This design was run with modified .lib files in place of the original ASAP7 PDK's. Gate delays, capacitances and power were changed (see the excerpt below), so these are not the results of the original ASAP7. The PDK's .lef, .gds and wire RC files are unchanged.

==> config.mk <==
export PLATFORM = asap7
export DESIGN_NAME = game_countdown_timer
export DESIGN_NICKNAME = d
export VERILOG_FILES = /design/src/rtl/game_countdown_timer.sv
export SDC_FILE = /design/constraint.sdc
export NUM_CORES = 1
export LEC_CHECK = 0
export BC_NLDM_LIB_FILES = /design/modified/asap7sc7p5t_AO_RVT_FF_nldm_211120.lib /design/modified/asap7sc7p5t_INVBUF_RVT_FF_nldm_220122.lib /design/modified/asap7sc7p5t_OA_RVT_FF_nldm_211120.lib /design/modified/asap7sc7p5t_SIMPLE_RVT_FF_nldm_211120.lib /design/modified/asap7sc7p5t_SEQ_RVT_FF_nldm_220123.lib
export BUFFER_PORTS_ARGS = -buffer_cell BUFx4_ASAP7_75t_R
export CORE_ASPECT_RATIO = 0.75
export CORE_MARGIN = 1
export CORE_UTILIZATION = 50
export CORNER = BC
export CTS_BUF_LIST = BUFx4_ASAP7_75t_R
export DETAILED_ROUTE_END_ITERATION = 10
export MAX_ROUTING_LAYER = M5
export PLACE_DENSITY_LB_ADDON = 0.12
export REMOVE_ABC_BUFFERS = 1
export SYNTH_ARGS = -nofsm -noshare
export SYNTH_HDL_FRONTEND = slang
export SYNTH_SLANG_ARGS = --single-unit
==> constraint.sdc <==
# times in ps, capacitances in fF
create_clock -name clk -period 643 [get_ports clk]
set_clock_uncertainty 5 [all_clocks]
set_input_delay 0 -clock clk [delete_from_list [all_inputs] [get_ports clk]]
set_output_delay 0 -clock clk [all_outputs]
set_load 3 [all_outputs]
==> src/rtl/game_countdown_timer.sv <==
// Two-digit BCD countdown timer for a game clock, driven by an upstream 1 ms tick.
// state   | meaning
// IDLE    | after reset, digits 00, waiting for start
// RUN     | counting ms_tick, decrementing one second every MS_PER_SEC ticks
// PAUSED  | digits and ms_cnt frozen until pause drops
// EXPIRED | reached 00, holds until the next start
module game_countdown_timer #(
  parameter int MS_PER_SEC = 1000
) (
  input  logic       clk,
  input  logic       rst,
  input  logic       ms_tick,
  input  logic       start,
  input  logic       pause,
  input  logic [3:0] load_tens,
  input  logic [3:0] load_ones,
  output logic       tick_enable,
  output logic [3:0] sec_tens,
  output logic [3:0] sec_ones,
  output logic       running,
  output logic       time_up
);

  localparam logic [1:0] IDLE    = 2'd0;
  localparam logic [1:0] RUN     = 2'd1;
  localparam logic [1:0] PAUSED  = 2'd2;
  localparam logic [1:0] EXPIRED = 2'd3;

  localparam logic [9:0] MS_LAST = 10'(MS_PER_SEC - 1);

  logic [1:0] state;
  logic [9:0] ms_cnt;

  logic [3:0] ld_tens, ld_ones;
  logic       ld_zero;
  logic [3:0] dec_tens, dec_ones;
  logic       dec_zero;

  always_comb begin
    ld_tens = (load_tens > 4'd9) ? 4'd9 : load_tens;
    ld_ones = (load_ones > 4'd9) ? 4'd9 : load_ones;
    ld_zero = (ld_tens == 4'd0) && (ld_ones == 4'd0);
  end

  // BCD borrow: ones wraps 0 -> 9 and takes one from tens
  always_comb begin
    dec_tens = sec_tens;
    dec_ones = sec_ones - 4'd1;
    if (sec_ones == 4'd0) begin
      dec_ones = 4'd9;
      dec_tens = sec_tens - 4'd1;
    end
    dec_zero = (dec_tens == 4'd0) && (dec_ones == 4'd0);
  end

  always_ff @(posedge clk) begin
    if (!rst) begin
      state    <= IDLE;
      ms_cnt   <= '0;
      sec_tens <= '0;
      sec_ones <= '0;
      time_up  <= 1'b0;
    end else begin
      time_up <= 1'b0;
      if (start) begin
        sec_tens <= ld_tens;
        sec_ones <= ld_ones;
        ms_cnt   <= '0;
        if (ld_zero) begin
          state <= EXPIRED;
          // back-to-back zero loads must not stretch time_up past one cycle
          time_up <= ~time_up;
        end else begin
          state <= RUN;
        end
      end else begin
        case (state)
          RUN: begin
            if (pause) begin
              state <= PAUSED;
            end else if (ms_tick) begin
              if (ms_cnt == MS_LAST) begin
                ms_cnt   <= '0;
                sec_tens <= dec_tens;
                sec_ones <= dec_ones;
                if (dec_zero) begin
                  state   <= EXPIRED;
                  time_up <= 1'b1;
                end
              end else begin
                ms_cnt <= ms_cnt + 10'd1;
              end
            end
          end
          PAUSED: begin
            if (!pause) state <= RUN;
          end
          default: ;
        endcase
      end
    end
  end

  assign tick_enable = (state == RUN);
  assign running     = (state == RUN);

endmodule

==> asap7_excerpts/config.mk <==
# From asap7/config.mk (excerpt)
# A value set with ?= is a default, which the design's own settings replace.
export DONT_USE_CELLS          = *x1p*_ASAP7* *xp*_ASAP7*
export DONT_USE_CELLS          += SDF* ICG*
export MIN_ROUTING_LAYER       ?= M2
export MIN_CLK_ROUTING_LAYER   ?= M4
export MAX_ROUTING_LAYER       ?= M7
==> asap7_excerpts/tech.lef <==
# From asap7/lef/asap7_tech_1x_201209.lef (excerpt)
LAYER M1
  TYPE ROUTING ;
  DIRECTION VERTICAL ;
  PITCH 0.036 ;
  WIDTH 0.018 ;
END M1
LAYER M2
  TYPE ROUTING ;
  DIRECTION HORIZONTAL ;
  WIDTH 0.018 ;
  PITCH 0.045 0.036 ;
END M2
LAYER M3
  TYPE ROUTING ;
  DIRECTION VERTICAL ;
  PITCH 0.036 ;
  WIDTH 0.018 ;
END M3
LAYER M4
  TYPE ROUTING ;
  DIRECTION HORIZONTAL ;
  PITCH 0.048 ;
  WIDTH 0.024 ;
END M4
LAYER M5
  TYPE ROUTING ;
  DIRECTION VERTICAL ;
  PITCH 0.048 ;
  WIDTH 0.024 ;
END M5
LAYER M6
  TYPE ROUTING ;
  DIRECTION HORIZONTAL ;
  PITCH 0.064 ;
  WIDTH 0.032 ;
END M6
LAYER M7
  TYPE ROUTING ;
  DIRECTION VERTICAL ;
  PITCH 0.064 ;
  WIDTH 0.032 ;
  TYPE ROUTING ;
  DIRECTION VERTICAL ;
END M7
# From asap7/lef/asap7sc7p5t_28_R_1x_220121a.lef (excerpt)
SITE asap7sc7p5t
  CLASS CORE ;
  SIZE 0.054 BY 0.270 ;
END asap7sc7p5t
==> asap7_excerpts/setRC.tcl <==
# From asap7/setRC.tcl (excerpt)
# Resistance in kohm and capacitance in fF, per um of wire. Final timing uses extracted values instead.
set_layer_rc -layer M2 -resistance 4.62311E-02 -capacitance 1.84542E-01
set_layer_rc -layer M3 -resistance 3.63251E-02 -capacitance 1.53955E-01
set_layer_rc -layer M4 -resistance 2.03083E-02 -capacitance 1.89434E-01
set_layer_rc -layer M5 -resistance 1.93005E-02 -capacitance 1.71593E-01
set_layer_rc -layer M6 -resistance 1.18619E-02 -capacitance 1.76146E-01
set_layer_rc -layer M7 -resistance 1.25311E-02 -capacitance 1.47030E-01
set_wire_rc -signal -resistance 3.23151E-02 -capacitance 1.73323E-01
set_wire_rc -clock -resistance 5.13971E-02 -capacitance 1.44549E-01
==> asap7_excerpts/modified/cells.lib <==
/* Modified .lib (not the original ASAP7 values) */
/* Excerpt of the modified library that the flow read. It holds, for a selection of cell families,
   the type with the most total area after synthesis of run 1. Some cells of the worst setup path
   after synthesis of run 1 are included. Some of that path's arcs have their delay table, with only
   the index points near the path's slews and loads. Further tables are examples, with their first
   few index points only. All files have the units and conditions of the first. Other cells,
   attributes and tables are omitted. */
/* /design/modified/asap7sc7p5t_AO_RVT_FF_nldm_211120.lib (modified) */
library (asap7sc7p5t_AO_RVT_FF_nldm_211120) {
  delay_model : table_lookup;
  capacitive_load_unit (1,ff);
  leakage_power_unit : "1pW";
  time_unit : "1ps";
  voltage_unit : "1V";
  nom_voltage : 0.77;
  lu_table_template (delay_template_7x7_x1) {
    variable_1 : input_net_transition;
    variable_2 : total_output_net_capacitance;
  }
  cell (AO21x1_ASAP7_75t_R) {
    area : 0.08748;
    leakage_power () {
      value : 45.9285;
    }
    pin (Y) {
      direction : output;
      function : "(A1 * A2) + (B)";
      max_capacitance : 46.08;
      timing () {
        related_pin : "A1";
        timing_sense : positive_unate;
        timing_type : combinational;
        cell_rise (delay_template_7x7_x1) {
          index_1 ("5, 10, 20");
          index_2 ("0.72, 1.44");
          values ( \
            "13.1669, 15.5959", \
            "14.1044, 16.5374", \
            "15.6567, 18.1341" \
          );
        }
      }
    }
    pin (A1) {
      direction : input;
      capacitance : 0.607608;
    }
    pin (A2) {
      direction : input;
      capacitance : 0.62149;
    }
    pin (B) {
      direction : input;
      capacitance : 0.621774;
    }
  }
}
/* /design/modified/asap7sc7p5t_INVBUF_RVT_FF_nldm_220122.lib (modified) */
library (asap7sc7p5t_INVBUF_RVT_FF_nldm_211120) {
  lu_table_template (delay_template_7x7_x1) {
    variable_1 : input_net_transition;
    variable_2 : total_output_net_capacitance;
  }
  cell (BUFx2_ASAP7_75t_R) {
    area : 0.0729;
    leakage_power () {
      value : 49.5778;
    }
    pin (Y) {
      direction : output;
      function : "A";
      max_capacitance : 92.16;
    }
    pin (A) {
      direction : input;
      capacitance : 0.640517;
    }
  }
  cell (BUFx6f_ASAP7_75t_R) {
    area : 0.1458;
    pin (Y) {
      direction : output;
      function : "A";
      max_capacitance : 184.32;
      timing () {
        related_pin : "A";
        timing_sense : positive_unate;
        timing_type : combinational;
        cell_fall (delay_template_7x7_x1) {
          index_1 ("20, 40, 80");
          index_2 ("5.76, 11.52");
          values ( \
            "23.1484, 26.6176", \
            "28.9152, 32.5453", \
            "37.0346, 40.9386" \
          );
        }
      }
    }
    pin (A) {
      direction : input;
      capacitance : 1.47981;
    }
  }
  cell (INVx1_ASAP7_75t_R) {
    area : 0.04374;
    leakage_power () {
      value : 28.0499;
    }
    pin (Y) {
      direction : output;
      function : "!A";
      max_capacitance : 46.08;
      timing () {
        related_pin : "A";
        timing_sense : negative_unate;
        timing_type : combinational;
        cell_rise (delay_template_7x7_x1) {
          index_1 ("5, 10");
          index_2 ("0.72, 1.44, 2.88");
          values ( \
            "7.61913, 10.5162, 16.1891", \
            "9.78734, 12.9832, 18.6305" \
          );
        }
      }
    }
    pin (A) {
      direction : input;
      capacitance : 0.813622;
    }
  }
}
/* /design/modified/asap7sc7p5t_OA_RVT_FF_nldm_211120.lib (modified) */
library (asap7sc7p5t_OA_RVT_FF_nldm_211120) {
  lu_table_template (delay_template_7x7_x1) {
    variable_1 : input_net_transition;
    variable_2 : total_output_net_capacitance;
  }
  cell (OAI21x1_ASAP7_75t_R) {
    area : 0.11664;
    leakage_power () {
      value : 87.9116;
    }
    pin (Y) {
      direction : output;
      function : "(!A1 * !A2) + (!B)";
      max_capacitance : 46.08;
      timing () {
        related_pin : "A1";
        timing_sense : negative_unate;
        timing_type : combinational;
        cell_rise (delay_template_7x7_x1) {
          index_1 ("5, 10, 20");
          index_2 ("0.72, 1.44, 2.88");
          values ( \
            "11.6649, 14.5963, 20.2679", \
            "13.9682, 16.8536, 22.5426", \
            "17.8121, 21.381, 27.475" \
          );
        }
      }
    }
    pin (A1) {
      direction : input;
      capacitance : 1.36313;
    }
    pin (A2) {
      direction : input;
      capacitance : 1.18681;
    }
    pin (B) {
      direction : input;
      capacitance : 1.51678;
    }
  }
}
/* /design/modified/asap7sc7p5t_SIMPLE_RVT_FF_nldm_211120.lib (modified) */
library (asap7sc7p5t_SIMPLE_RVT_FF_nldm_250407) {
  lu_table_template (delay_template_7x7) {
    variable_1 : input_net_transition;
    variable_2 : total_output_net_capacitance;
  }
  power_lut_template (power_template_7x7) {
    variable_1 : input_transition_time;
    variable_2 : total_output_net_capacitance;
  }
  cell (AND2x4_ASAP7_75t_R) {
    area : 0.1458;
    pin (Y) {
      direction : output;
      function : "(A * B)";
      max_capacitance : 184.32;
      timing () {
        related_pin : "B";
        timing_sense : positive_unate;
        timing_type : combinational;
        cell_rise (delay_template_7x7) {
          index_1 ("5, 10, 20");
          index_2 ("2.88, 5.76");
          values ( \
            "19.2474, 22.6669", \
            "21.2436, 24.6578", \
            "24.7758, 28.2101" \
          );
        }
      }
    }
    pin (A) {
      direction : input;
      capacitance : 1.15086;
    }
    pin (B) {
      direction : input;
      capacitance : 1.10905;
    }
  }
  cell (AND3x1_ASAP7_75t_R) {
    area : 0.08748;
    cell_leakage_power : 53.5203;
    leakage_power () {
      value : 53.5203;
    }
    pin (Y) {
      direction : output;
      function : "(A * B * C)";
      max_capacitance : 46.08;
      internal_power () {
        related_pin : "C";
        rise_power (power_template_7x7) {
          index_1 ("5, 10, 20");
          index_2 ("0.72, 1.44, 2.88");
          values ( \
            "0.532324, 0.54678, 0.564224", \
            "0.516627, 0.530927, 0.548426", \
            "0.502064, 0.511419, 0.527007" \
          );
        }
      }
    }
    pin (A) {
      direction : input;
      capacitance : 0.666388;
    }
    pin (B) {
      direction : input;
      capacitance : 0.624696;
    }
    pin (C) {
      direction : input;
      capacitance : 0.658325;
    }
  }
  cell (MAJx2_ASAP7_75t_R) {
    area : 0.13122;
    cell_leakage_power : 75.4583;
    leakage_power () {
      value : 75.4583;
    }
    pin (Y) {
      direction : output;
      function : "(A * B) + (A * C) + (B * C)";
      max_capacitance : 92.16;
      timing () {
        related_pin : "A";
        timing_sense : positive_unate;
        timing_type : combinational;
        cell_rise (delay_template_7x7) {
          index_1 ("5, 10");
          index_2 ("1.44, 2.88");
          values ( \
            "30.1424, 34.8059", \
            "32.7622, 37.4184" \
          );
        }
      }
    }
    pin (A) {
      direction : input;
      capacitance : 0.871317;
    }
    pin (B) {
      direction : input;
      capacitance : 1.65092;
    }
    pin (C) {
      direction : input;
      capacitance : 1.42172;
    }
  }
  cell (NAND2x1_ASAP7_75t_R) {
    area : 0.08748;
    cell_leakage_power : 40.8928;
    leakage_power () {
      value : 40.8928;
    }
    pin (Y) {
      direction : output;
      function : "(!A) + (!B)";
      max_capacitance : 46.08;
      timing () {
        related_pin : "A";
        timing_sense : negative_unate;
        timing_type : combinational;
        cell_rise (delay_template_7x7) {
          index_1 ("5, 10, 20");
          index_2 ("0.72, 1.44, 2.88");
          values ( \
            "13.0283, 16.3921, 22.9308", \
            "15.7819, 19.1658, 25.749", \
            "20.6544, 24.6807, 31.5235" \
          );
        }
      }
    }
    pin (A) {
      direction : input;
      capacitance : 1.15451;
    }
    pin (B) {
      direction : input;
      capacitance : 1.15619;
    }
  }
  cell (NOR3x1_ASAP7_75t_R) {
    area : 0.16038;
    cell_leakage_power : 23.7585;
    leakage_power () {
      value : 23.7585;
    }
    pin (Y) {
      direction : output;
      function : "(!A * !B * !C)";
      max_capacitance : 46.08;
      timing () {
        related_pin : "A";
        timing_sense : negative_unate;
        timing_type : combinational;
        cell_rise (delay_template_7x7) {
          index_1 ("5, 10");
          index_2 ("0.72, 1.44, 2.88");
          values ( \
            "8.12088, 10.6195, 15.4229", \
            "9.77022, 12.3023, 17.1192" \
          );
        }
      }
    }
    pin (A) {
      direction : input;
      capacitance : 1.39217;
    }
    pin (B) {
      direction : input;
      capacitance : 1.3546;
    }
    pin (C) {
      direction : input;
      capacitance : 1.31648;
    }
  }
  cell (OR3x1_ASAP7_75t_R) {
    area : 0.08748;
    cell_leakage_power : 61.1576;
    leakage_power () {
      value : 61.1576;
    }
    pin (Y) {
      direction : output;
      function : "(A) + (B) + (C)";
      max_capacitance : 46.08;
      internal_power () {
        related_pin : "C";
        rise_power (power_template_7x7) {
          index_1 ("5, 10, 20");
          index_2 ("0.72, 1.44");
          values ( \
            "0.615394, 0.635532", \
            "0.600073, 0.616087", \
            "0.585703, 0.600023" \
          );
        }
      }
    }
    pin (A) {
      direction : input;
      capacitance : 0.849804;
    }
    pin (B) {
      direction : input;
      capacitance : 0.797143;
    }
    pin (C) {
      direction : input;
      capacitance : 0.840148;
    }
  }
  cell (OR4x1_ASAP7_75t_R) {
    area : 0.10206;
    pin (Y) {
      direction : output;
      function : "(A) + (B) + (C) + (D)";
      max_capacitance : 46.08;
      timing () {
        related_pin : "C";
        timing_sense : positive_unate;
        timing_type : combinational;
        cell_fall (delay_template_7x7) {
          index_1 ("10, 20");
          index_2 ("0.72, 1.44, 2.88");
          values ( \
            "32.3805, 35.9669, 41.854", \
            "34.5892, 38.1711, 44.0586" \
          );
        }
      }
    }
    pin (A) {
      direction : input;
      capacitance : 0.854009;
    }
    pin (B) {
      direction : input;
      capacitance : 0.797739;
    }
    pin (C) {
      direction : input;
      capacitance : 0.796034;
    }
    pin (D) {
      direction : input;
      capacitance : 0.819576;
    }
  }
  cell (XOR2x2_ASAP7_75t_R) {
    area : 0.16038;
    cell_leakage_power : 164.029;
    leakage_power () {
      value : 164.029;
    }
    pin (Y) {
      direction : output;
      function : "(A * !B) + (!A * B)";
      max_capacitance : 92.16;
      timing () {
        related_pin : "B";
        timing_sense : non_unate;
        timing_type : combinational;
        cell_rise (delay_template_7x7) {
          index_1 ("20, 40");
          index_2 ("1.44, 2.88");
          values ( \
            "51.0341, 55.7563", \
            "59.006, 63.707" \
          );
        }
      }
    }
    pin (A) {
      direction : input;
      capacitance : 1.27466;
    }
    pin (B) {
      direction : input;
      capacitance : 1.38463;
    }
  }
}
/* /design/modified/asap7sc7p5t_SEQ_RVT_FF_nldm_220123.lib (modified) */
library (asap7sc7p5t_SEQ_RVT_FF_nldm_220123) {
  lu_table_template (delay_template_7x7) {
    variable_1 : input_net_transition;
    variable_2 : total_output_net_capacitance;
  }
  power_lut_template (passive_power_template_7x1) {
    variable_1 : input_transition_time;
  }
  cell (DFFHQNx1_ASAP7_75t_R) {
    area : 0.2916;
    leakage_power () {
      value : 94.9397;
    }
    pin (QN) {
      direction : output;
      function : "IQN";
      max_capacitance : 46.08;
      timing () {
        related_pin : "CLK";
        timing_sense : non_unate;
        timing_type : rising_edge;
        cell_fall (delay_template_7x7) {
          index_1 ("5, 10");
          index_2 ("2.88, 5.76");
          values ( \
            "47.8003, 57.9893", \
            "49.5592, 59.7471" \
          );
        }
      }
    }
    pin (CLK) {
      direction : input;
      capacitance : 0.751694;
      internal_power () {
        when : "(!D * !QN)";
        fall_power (passive_power_template_7x1) {
          index_1 ("5, 10");
          values ( \
            "0.846728, 0.839893" \
          );
        }
      }
    }
    pin (D) {
      direction : input;
      capacitance : 0.894744;
    }
    ff (IQN,IQNN) {
      clocked_on : "CLK";
      next_state : "!D";
    }
  }
}
Results with the modified .lib:
Use of the excerpt's cells after synthesis of run 1
- instances and area (cell ; count ; area of all instances (um2)):
    DFFHQNx1 ; 21 ; 6.124
    AND3x1 ; 14 ; 1.225
    OR3x1 ; 13 ; 1.137
    AO21x1 ; 10 ; 0.875
    INVx1 ; 19 ; 0.831
    XOR2x2 ; 5 ; 0.802
    NAND2x1 ; 8 ; 0.700
    OAI21x1 ; 6 ; 0.700
    OR4x1 ; 4 ; 0.408
    BUFx2 ; 5 ; 0.364
    NOR3x1 ; 2 ; 0.321
    AND2x4 ; 1 ; 0.146
    BUFx6f ; 1 ; 0.146
    MAJx2 ; 1 ; 0.131
    other types (15) ; 43 ; 4.768
    all cells ; 153 ; 18.677

Cell delays on the worst setup path before layout of run 1
No wires, ideal clock.
- kind: reg-to-reg
- launch clock arrival: 0.0 ps
- arc by arc (cell ; pins ; edge in and out ; slew at the input (ps) ; fanout ; load (fF) ; arc delay (ps) ; output arrival (ps)):
    DFFHQNx1 ; CLK->QN ; rise->fall ; 0.0 ; 5 ; 5.71 ; 56.0 ; 56.0
    OR3x1 ; A->Y ; fall->fall ; 43.7 ; 1 ; 0.73 ; 34.0 ; 90.0
    OR5x1 ; E->Y ; fall->fall ; 11.8 ; 4 ; 4.05 ; 55.5 ; 145.5
    BUFx6f ; A->Y ; fall->fall ; 35.5 ; 10 ; 9.93 ; 30.2 ; 175.7
    OR4x1 ; C->Y ; fall->fall ; 16.3 ; 2 ; 1.99 ; 39.6 ; 215.3
    XOR2x2 ; B->Y ; fall->rise ; 21.0 ; 1 ; 1.11 ; 50.3 ; 265.7
    AND2x4 ; B->Y ; rise->rise ; 14.7 ; 1 ; 0.89 ; 20.5 ; 286.2
- data arrival time: 286.2 ps
- required time: 620.5 ps
- slack: 334.3 ps

Results with the modified .lib:
==> results of run 1 <==
## worst min-delay path: stages
cell and delay, ps:
BUFx4 22, AND3x1 18, OA211x2 33
## cells by family after synthesis
| family | after synthesis |
|---|---|
| flops | 21 |
| buf+inv | 25 |
| xor+xnor | 8 |
| compound gates | 33 |
| simple gates | 65 |
| fa+ha+maj | 1 |
## state kept, by name, summed over array words and instances, names as in the netlist
register and cells:
time_up 1, state 2, sec_tens 4, sec_ones 4, ms_cnt 10
## final timing paths
check	start	to	cells after the start	slack, ps
max	ms_cnt[0]	sec_ones[1]	5	312
min	load_tens[2]	sec_tens[2]	3	0.8
max reg2reg	ms_cnt[0]	sec_ones[1]	5	312
min reg2reg	sec_ones[2]	sec_ones[2]	1	57
## Yosys cell counts
| cell type | instances | area [um2] |
|---|---|---|
| DFFHQNx1 | 21 | 6.12 |
| INVx1 | 19 | 0.831 |
| AND3x1 | 14 | 1.22 |
| OR3x1 | 13 | 1.14 |
| AND2x2 | 10 | 0.875 |
| AO21x1 | 10 | 0.875 |
| NAND2x1 | 8 | 0.700 |
| OAI21x1 | 6 | 0.700 |
| BUFx2 | 5 | 0.365 |
| OA211x2 | 5 | 0.583 |
| OA21x2 | 5 | 0.510 |
| XOR2x2 | 5 | 0.802 |
| OR4x1 | 4 | 0.408 |
| NOR2x1 | 3 | 0.262 |
| OAI22x1 | 3 | 0.437 |
| OR5x1 | 3 | 0.350 |
| AND4x1 | 2 | 0.204 |
| AND5x1 | 2 | 0.233 |
| AOI21x1 | 2 | 0.233 |
| NOR3x1 | 2 | 0.321 |
| OR2x2 | 2 | 0.175 |
| XNOR2x2 | 2 | 0.321 |
| AND2x4 | 1 | 0.146 |
| AO32x1 | 1 | 0.117 |
| AO33x2 | 1 | 0.146 |
| BUFx6f | 1 | 0.146 |
| MAJx2 | 1 | 0.131 |
| NAND2x2 | 1 | 0.146 |
| XNOR2x1 | 1 | 0.175 |
## power groups by stage
stage	combinational (mW)	sequential (mW)	clock, mW
CTS	0.0359	0.0626	0.0353
floorplan	0.0238	0.0644	0
finish	0.0361	0.0627	0.0348
global placement	0.0340	0.0648	0
global route	0.0371	0.0628	0.0368
detailed placement	0.0342	0.0649	0
## cell type report
type	instances	area, um2	share of cell area (%)
multi-input cells	107	11.2	49.2
flip-flops and latches	21	6.12	26.9
clock inverters	1	0.0437	0.192
well taps	38	1.11	4.87
repair buffers	34	3.15	13.8
clock buffers	3	0.306	1.34
inverters	19	0.831	3.65
## stage by stage
step / util, % / power, mW
detailed placement: 60.0 / 0.0990
global route: 63.2 / 0.137
floorplan: - / 0.0882
global placement: 60.0 / 0.0988
CTS: 63.2 / 0.134
finish: 63.2 / 0.133
## cell usage in the layout, fill, tap and decap left out, types with 5 or more instances in the layout
cell type,Yosys,layout
OR3x1,13,13
BUFx2,5,11
BUFx4,0,26
NAND2x1,8,8
AND2x2,10,10
AND3x1,14,14
INVx1,19,20
OA21x2,5,5
OAI21x1,6,6
AO21x1,10,10
XOR2x2,5,5
OA211x2,5,5
DFFHQNx1,21,21
## routing by layer
metal,track usage [%],up-vias,part of all wire [%]
M1,-,598,-
M7,-,-,0
M6,-,0,0
M4,2.58,19,9.7
M3,13.6,102,45
M2,17.0,793,42
M5,2.13,0,3.5
## what timing repair did
| item | in CTS | in global routing |
|---|---|---|
| hold buffers | 11 | 0 |
| hold endpoints to repair | 10 | 0 |
| endpoints found under the setup margin | 0 | 0 |
==> metrics.txt, run 1 <==
Adder-Cell Fraction of Synth Area less than 1%; GRT Util Overall about a tenth; Ys Warns 1; setup_tns 0 ps; switching power about 37 uW; Starting Density 51.9%; Ant. Diodes 0; sequential power share about 47%; Routed Antenna Nets 0; Routed WL between 300 and 400 um; crit-path cells OR3x1 > OR5x1 > OAI21x1 > NAND2x2 > OAI22x1; vias in the first global route roughly 1400; fin nets just under 200; switching share of power between 20% and 30%; RSZ-0062 raised after global routing false; Iter 0 DRT Violations 31; clock sink count 21; crit path setup slack, layout 312 ps; grt ovf 0; die area about 66 um2; period utilization ~50%; Max FO, Critical Path 13; post-synthesis xor/xnor area fraction 6.95%; routed len/inst approximately 1.7 um; Worst slew margin between 60% and 70%; 1st-pass router iterations 2; Compound-Gate Fraction of Synth Area just under 20%; Root Buffer BUFx4; CP max-delay cell OR5x1; total CTS buffers 3; Setup Buffers After CTS 0; PD cells ~5900 mW/mm2; largest net degree at the start of global routing 16; Worst EP arrival approximately 370 ps; CP peak stage delay 86 ps; IO Pins 24; via count about 1500; status finished clean; gpl congestion 0.571; final hold viol count 0; Core Region approximately 36 um2; Finished Cell Area 22.8 um2; Syn Std Cell Area ~19 um2; setup violators final 0; area post-placement approximately 22 um2; Setup Crit Path Kind flop to flop; post-synthesis sequential area ratio around a third; post-route minimum period between 300 and 400 ps; Post-DP HPWL around 280 um; Die X 9.06 um; Post-Synthesis Cells between 150 and 200; Post-Layout Cell Count about 220; placed cells around 210; Mean Syn Cell Area 0.122 um2; hold_ws approximately 0.77 ps; WL M4 36 um; Internal just under 100 uW; Area Overhead vs Synth 21.9%; PortBufs 23; crit path buf inv count 0; Tightest Hold Check Type input pin to flop; combinational share of power a little over a quarter; cell leakage power ~10 nW; VDD IR max 1710 uV; max_cap viols 0; Rows 19; CTS tree built; drt drc 0; Simple-Gate Fraction of Synth Area ~33%; H-tree depth 1; Vias/cell ~6.8; share of layout cells above drive strength 1 37.8%; Slew @ Worst Pin about 110 ps; clock-pin slew on the worst setup and hold paths approximately 27 ps; final max-slew violation count 0; Setup WS pre-CTS approximately 300 ps; global-route wire length before repair ~600 um; Max Clk Rate approximately 3000 MHz; Longest Clk Path Bufs 2; Worst setup EP type flop; WL M2 around 150 um; Die Y about 7.3 um; Crit path max-delay family simple AND/OR/NAND/NOR gates; crit path launch type flop; largest family of logic cells by synthesized area simple AND/OR/NAND/NOR gates; clock network power share 26.0%; Routed M3 length 167 um; Worst-Skew Late Latency between 50 and 60 ps; Yosys reg bits 21; Filler cells ~210; post-CTS sizing 0; number of distinct library cells after synthesis 29; Critical Path RT between 600 and 700 ps
(Power assumes the default switching activity.)
==> run 2: changes to the inputs <==
==> constraint.sdc (replaced) <==
# times in ps, capacitances in fF
create_clock -name clk -period 285 [get_ports clk]
set_clock_uncertainty 5 [all_clocks]
set_input_delay 0 -clock clk [delete_from_list [all_inputs] [get_ports clk]]
set_output_delay 0 -clock clk [all_outputs]
set_load 3 [all_outputs]
Results with the modified .lib:
==> metrics.txt, run 2 (same netlist as run 1, synthesis figures left out) <==
crit path launch type flop; cell leakage power approximately 11 nW; Worst EP arrival 318 ps; die area between 60 and 70 um2; Worst-Skew Late Latency 53 ps; hold_ws roughly 1.7 ps; grt ovf 0; Longest Clk Path Bufs 2; VDD IR max around 3900 uV; Routed Antenna Nets 0; largest net degree at the start of global routing 16; RSZ-0062 raised after global routing false; Max FO, Critical Path 13; switching share of power 27.7%; Crit Reg-Reg Startpoint ms_cnt[1]; Post-DP HPWL between 200 and 300 um; PortBufs 23; max_cap viols 0; drt drc 0; Routed WL 375 um; global-route wire length before repair approximately 630 um; Critical Path RT ~330 ps; vias in the first global route around 1400; Worst Hold Launch load_tens[2]; total power after layout around 310 uW; routed len/inst approximately 1.6 um; Tightest Hold Check Type input pin to flop; Vias/cell about 6.5; utilization after layout approximately two thirds; total CTS buffers 3; Root Buffer BUFx4; CTS tree built; setup violators final 0; most frequent cells in the layout BUFx4, DFFHQNx1, INVx1; Slew @ Worst Pin roughly 76 ps; period utilization 97.6%; crit path buf inv count 1; Starting Density 51.9%; Area Overhead vs Synth 29.3%; PD cells roughly 13000 mW/mm2; switching power roughly 85 uW; Largest Register ms_cnt; Max Clk Rate between 3000 and 4000 MHz; Crit path max-delay family simple AND/OR/NAND/NOR gates; setup_tns 0 ps; status finished clean; 1st-pass router iterations 4; clock-pin slew on the worst setup and hold paths around 27 ps; gpl congestion around 0.58; Rows 19; final hold viol count 0; Setup Crit Path Kind flop to flop; post-CTS sizing 0; Core Region 36.0 um2; commonest non-fill, non-tap cell in the layout BUFx4; Routed M3 length around 170 um; post-route minimum period ~280 ps; placed cells about 220; Die Y about 7.3 um; fin nets 214; Iter 0 DRT Violations 17; WL M4 about 40 um; IO Pins 24; Worst setup EP type flop; Post-Layout Cell Count around 240; Largest register FFs 10; clock network power share ~26%; WL M2 roughly 150 um; CP peak stage delay 49 ps; CP max-delay cell XOR2x2; Ant. Diodes 0; share of layout cells above drive strength 1 between 40% and 50%; clock sink count 21; Worst slew margin between 70 and 80%; Filler cells between 150 and 200; Internal approximately 220 uW; final max-slew violation count 0; sequential power share 45.4%; GRT Util Overall 10.0%; largest registers ms_cnt x10, sec_ones x4, sec_tens x4; via count ~1600; H-tree depth 1; combinational share of power between 20 and 30%; Die X 9.06 um; crit-path cells OR3x1 > OR5x1 > BUFx6f > OR4x1 > XOR2x2 > AND2x4; Worst Setup SP ms_cnt[1]
-- run 2: path summary, 6_finish.rpt --
check | end | slack, ps | cells after the start
min | sec_tens[2] | 2 | 3
max reg2reg | ms_cnt[8] | 7 | 6
min reg2reg | sec_tens[1] | 57 | 1
max | ms_cnt[8] | 7 | 6
-- run 2: routing by layer --
metal	track usage (%)	vias up	share of wire [%]
M1	-	629	-
M2	18.3	797	40
M3	14.2	107	45
M4	2.64	17	10
M5	2.27	0	4.5
M6	-	0	0
M7	-	-	0
-- run 2: worst register-to-register path: stages, from the launching register on --
cell      delay, ps
DFFHQNx1         49
OR3x1            29
OR5x1            46
BUFx6f           27
OR4x1            43
XOR2x2           50
AND2x4           21
-- run 2: repair_timing --
action                     CTS  global route
setup endpoints to repair    0             1
hold endpoints to repair    10             0
setup buffers                0             2
hold buffers                11             0
-- run 2: cell type report --
cell class	count	area (um2)	share of cell area, %
clock inverter	1	0.0437	0.181
sequential	21	6.12	25.4
multi-input combinational	107	11.2	46.4
inverter	19	0.831	3.44
tap	38	1.11	4.59
clock buffer	3	0.306	1.27
timing repair buffer	49	4.52	18.7
-- run 2: stage by stage --
stage,area (um2),setup slack [ps]
floorplan,18.2,-39.4
global placement,22.8,5.54
detailed placement,22.8,3.40
CTS,24.0,4.61
global route,24.1,0.873
finish,24.1,6.74
-- run 2: power by group through the flow --
stage	Sequential (mW)	Combinational (mW)	Clock (mW)
2_1_floorplan	0.145	0.0536	0
3_3_place_gp	0.144	0.0841	0
3_5_place_dp	0.144	0.0845	0
4_1_cts	0.139	0.0886	0.0798
5_1_grt	0.140	0.0916	0.0824
6_report	0.139	0.0889	0.0786
==> run 3: changes to the inputs <==
--- a/config.mk
+++ b/config.mk
@@ -15,7 +15,10 @@
 export DETAILED_ROUTE_END_ITERATION = 10
 export MAX_ROUTING_LAYER = M5
 export PLACE_DENSITY_LB_ADDON = 0.12
+export RECOVER_POWER = 25
 export REMOVE_ABC_BUFFERS = 1
+export SKIP_CTS_REPAIR_TIMING = 1
+export SLEW_MARGIN = 15
 export SYNTH_ARGS = -nofsm -noshare
 export SYNTH_HDL_FRONTEND = slang
 export SYNTH_SLANG_ARGS = --single-unit
Results with the modified .lib:
==> metrics.txt, run 3 (same netlist as run 1, synthesis figures left out) <==
setup violators final 0; PD cells approximately 13000 mW/mm2; hold_ws 0.612 ps; most frequent cells in the layout BUFx4, DFFHQNx1, INVx1; total power after layout approximately 310 uW; Worst slew margin about three quarters; Finished Cell Area about 24 um2; Die X 9.06 um; commonest non-fill, non-tap cell in the layout BUFx4; RSZ-0062 raised after global routing false; Max Clk Rate about 3600 MHz; Crit Reg-Reg Startpoint ms_cnt[1]; cell leakage power about 11 nW; Rows 19; crit path setup slack, layout ~6.3 ps; Routed Antenna Nets 0; final max-slew violation count 0; Die Y about 7.3 um; Largest Register ms_cnt; via count 1575; Worst Setup SP ms_cnt[1]; total CTS buffers 3; reg-to-reg slack, setup roughly 6.3 ps; Worst EP arrival 319 ps; VDD IR max 3880 uV; PortBufs 23; Starting Density around half; H-tree depth 1; Setup WS pre-CTS 3.40 ps; status finished clean; worst reg2reg path depth 6; global-route wire length before repair between 600 and 700 um; final hold viol count 0; Core Region between 30 and 40 um2; Vias/cell ~6.6; Routed WL roughly 380 um; crit path to ms_cnt[8]; largest registers ms_cnt x10, sec_ones x4, sec_tens x4; Worst setup EP type flop; Ant. Diodes 0; routed len/inst around 1.6 um; Longest Clk Path Bufs 2; Max FO, Critical Path 13; max_cap viols 0; vias in the first global route 1403; Iter 0 DRT Violations 29; crit path launch type flop; GRT Util Overall under 10%; fin nets 213; grt ovf 0; utilization after layout 66.7%; 1st-pass router iterations 2; clock sink count 21; die area ~66 um2; area post-placement between 20 and 25 um2; post-route minimum period 279 ps; Worst R2R End ms_cnt[8]; Tightest Hold Check Type input pin to flop; Critical Path RT roughly 330 ps; Post-DP HPWL just under 300 um; IO Pins 24; Worst-Skew Late Latency between 50 and 60 ps; clock-pin slew on the worst setup and hold paths approximately 27 ps; Setup Crit Path Kind flop to flop; gpl congestion about 0.58; Slew @ Worst Pin 78.8 ps; period utilization between 90% and 100%; Root Buffer BUFx4; share of layout cells above drive strength 1 ~42%; Largest register FFs 10; largest net degree at the start of global routing 16; drt drc 0; CTS tree built; Area Overhead vs Synth 28.6%
[run 3: layer usage]
layer | global-route usage, % | share of wire, % | vias to the layer above | wire length [um]
M1 | - | - | 626 | -
M2 | 17.7 | 39 | 806 | 148
M3 | 13.6 | 45 | 120 | 171
M4 | 2.51 | 11 | 23 | 43
M5 | 2.06 | 4.7 | 0 | 18
M6 | - | 0 | 0 | 0
M7 | - | 0 | - | 0
[run 3: final cells by class]
cell class / instances / area, um2
clock buffers: 3 / 0.306
clock inverters: 1 / 0.0437
fillers: 194 / 12.0
inverters: 19 / 0.831
multi-input cells: 107 / 11.2
flip-flops and latches: 21 / 6.12
well taps: 38 / 1.11
repair buffers: 48 / 4.40
[run 3: report_power, final]
part	leakage (nW)	switching, mW	internal [mW]
Clock	0.144	0.0443	0.0343
Combinational	8.96	0.0357	0.0524
Sequential	2.16	0.00504	0.134
Total	11.3	0.0851	0.221
[run 3: how the worst min path moves through the flow]
| stage | startpoint | endpoint | slack, ps | depth (start not counted) |
|---|---|---|---|---|
| after floorplan | rst | state[0] | -0.4 | 1 |
| after global placement | rst | sec_ones[3] | 34 | 2 |
| after detailed placement | rst | sec_ones[3] | 34 | 2 |
| after CTS | rst | sec_ones[3] | -25 | 2 |
| after global routing | load_ones[3] | sec_ones[3] | 2 | 4 |
| final | load_ones[3] | sec_ones[1] | 0.6 | 5 |
[run 3: through the flow]
step                TNS, ps  instances
floorplan              -216        147
global placement          0        221
detailed placement        0        221
CTS                       0        225
global route              0        237
finish                    0        237
[run 3: worst max-delay path, cell delays in order (launching register included)]
cell and delay, ps:
DFFHQNx1 49, OR3x1 29, OR5x1 46, BUFx6f 27
OR4x1 41, XOR2x2 49, AND2x4 21
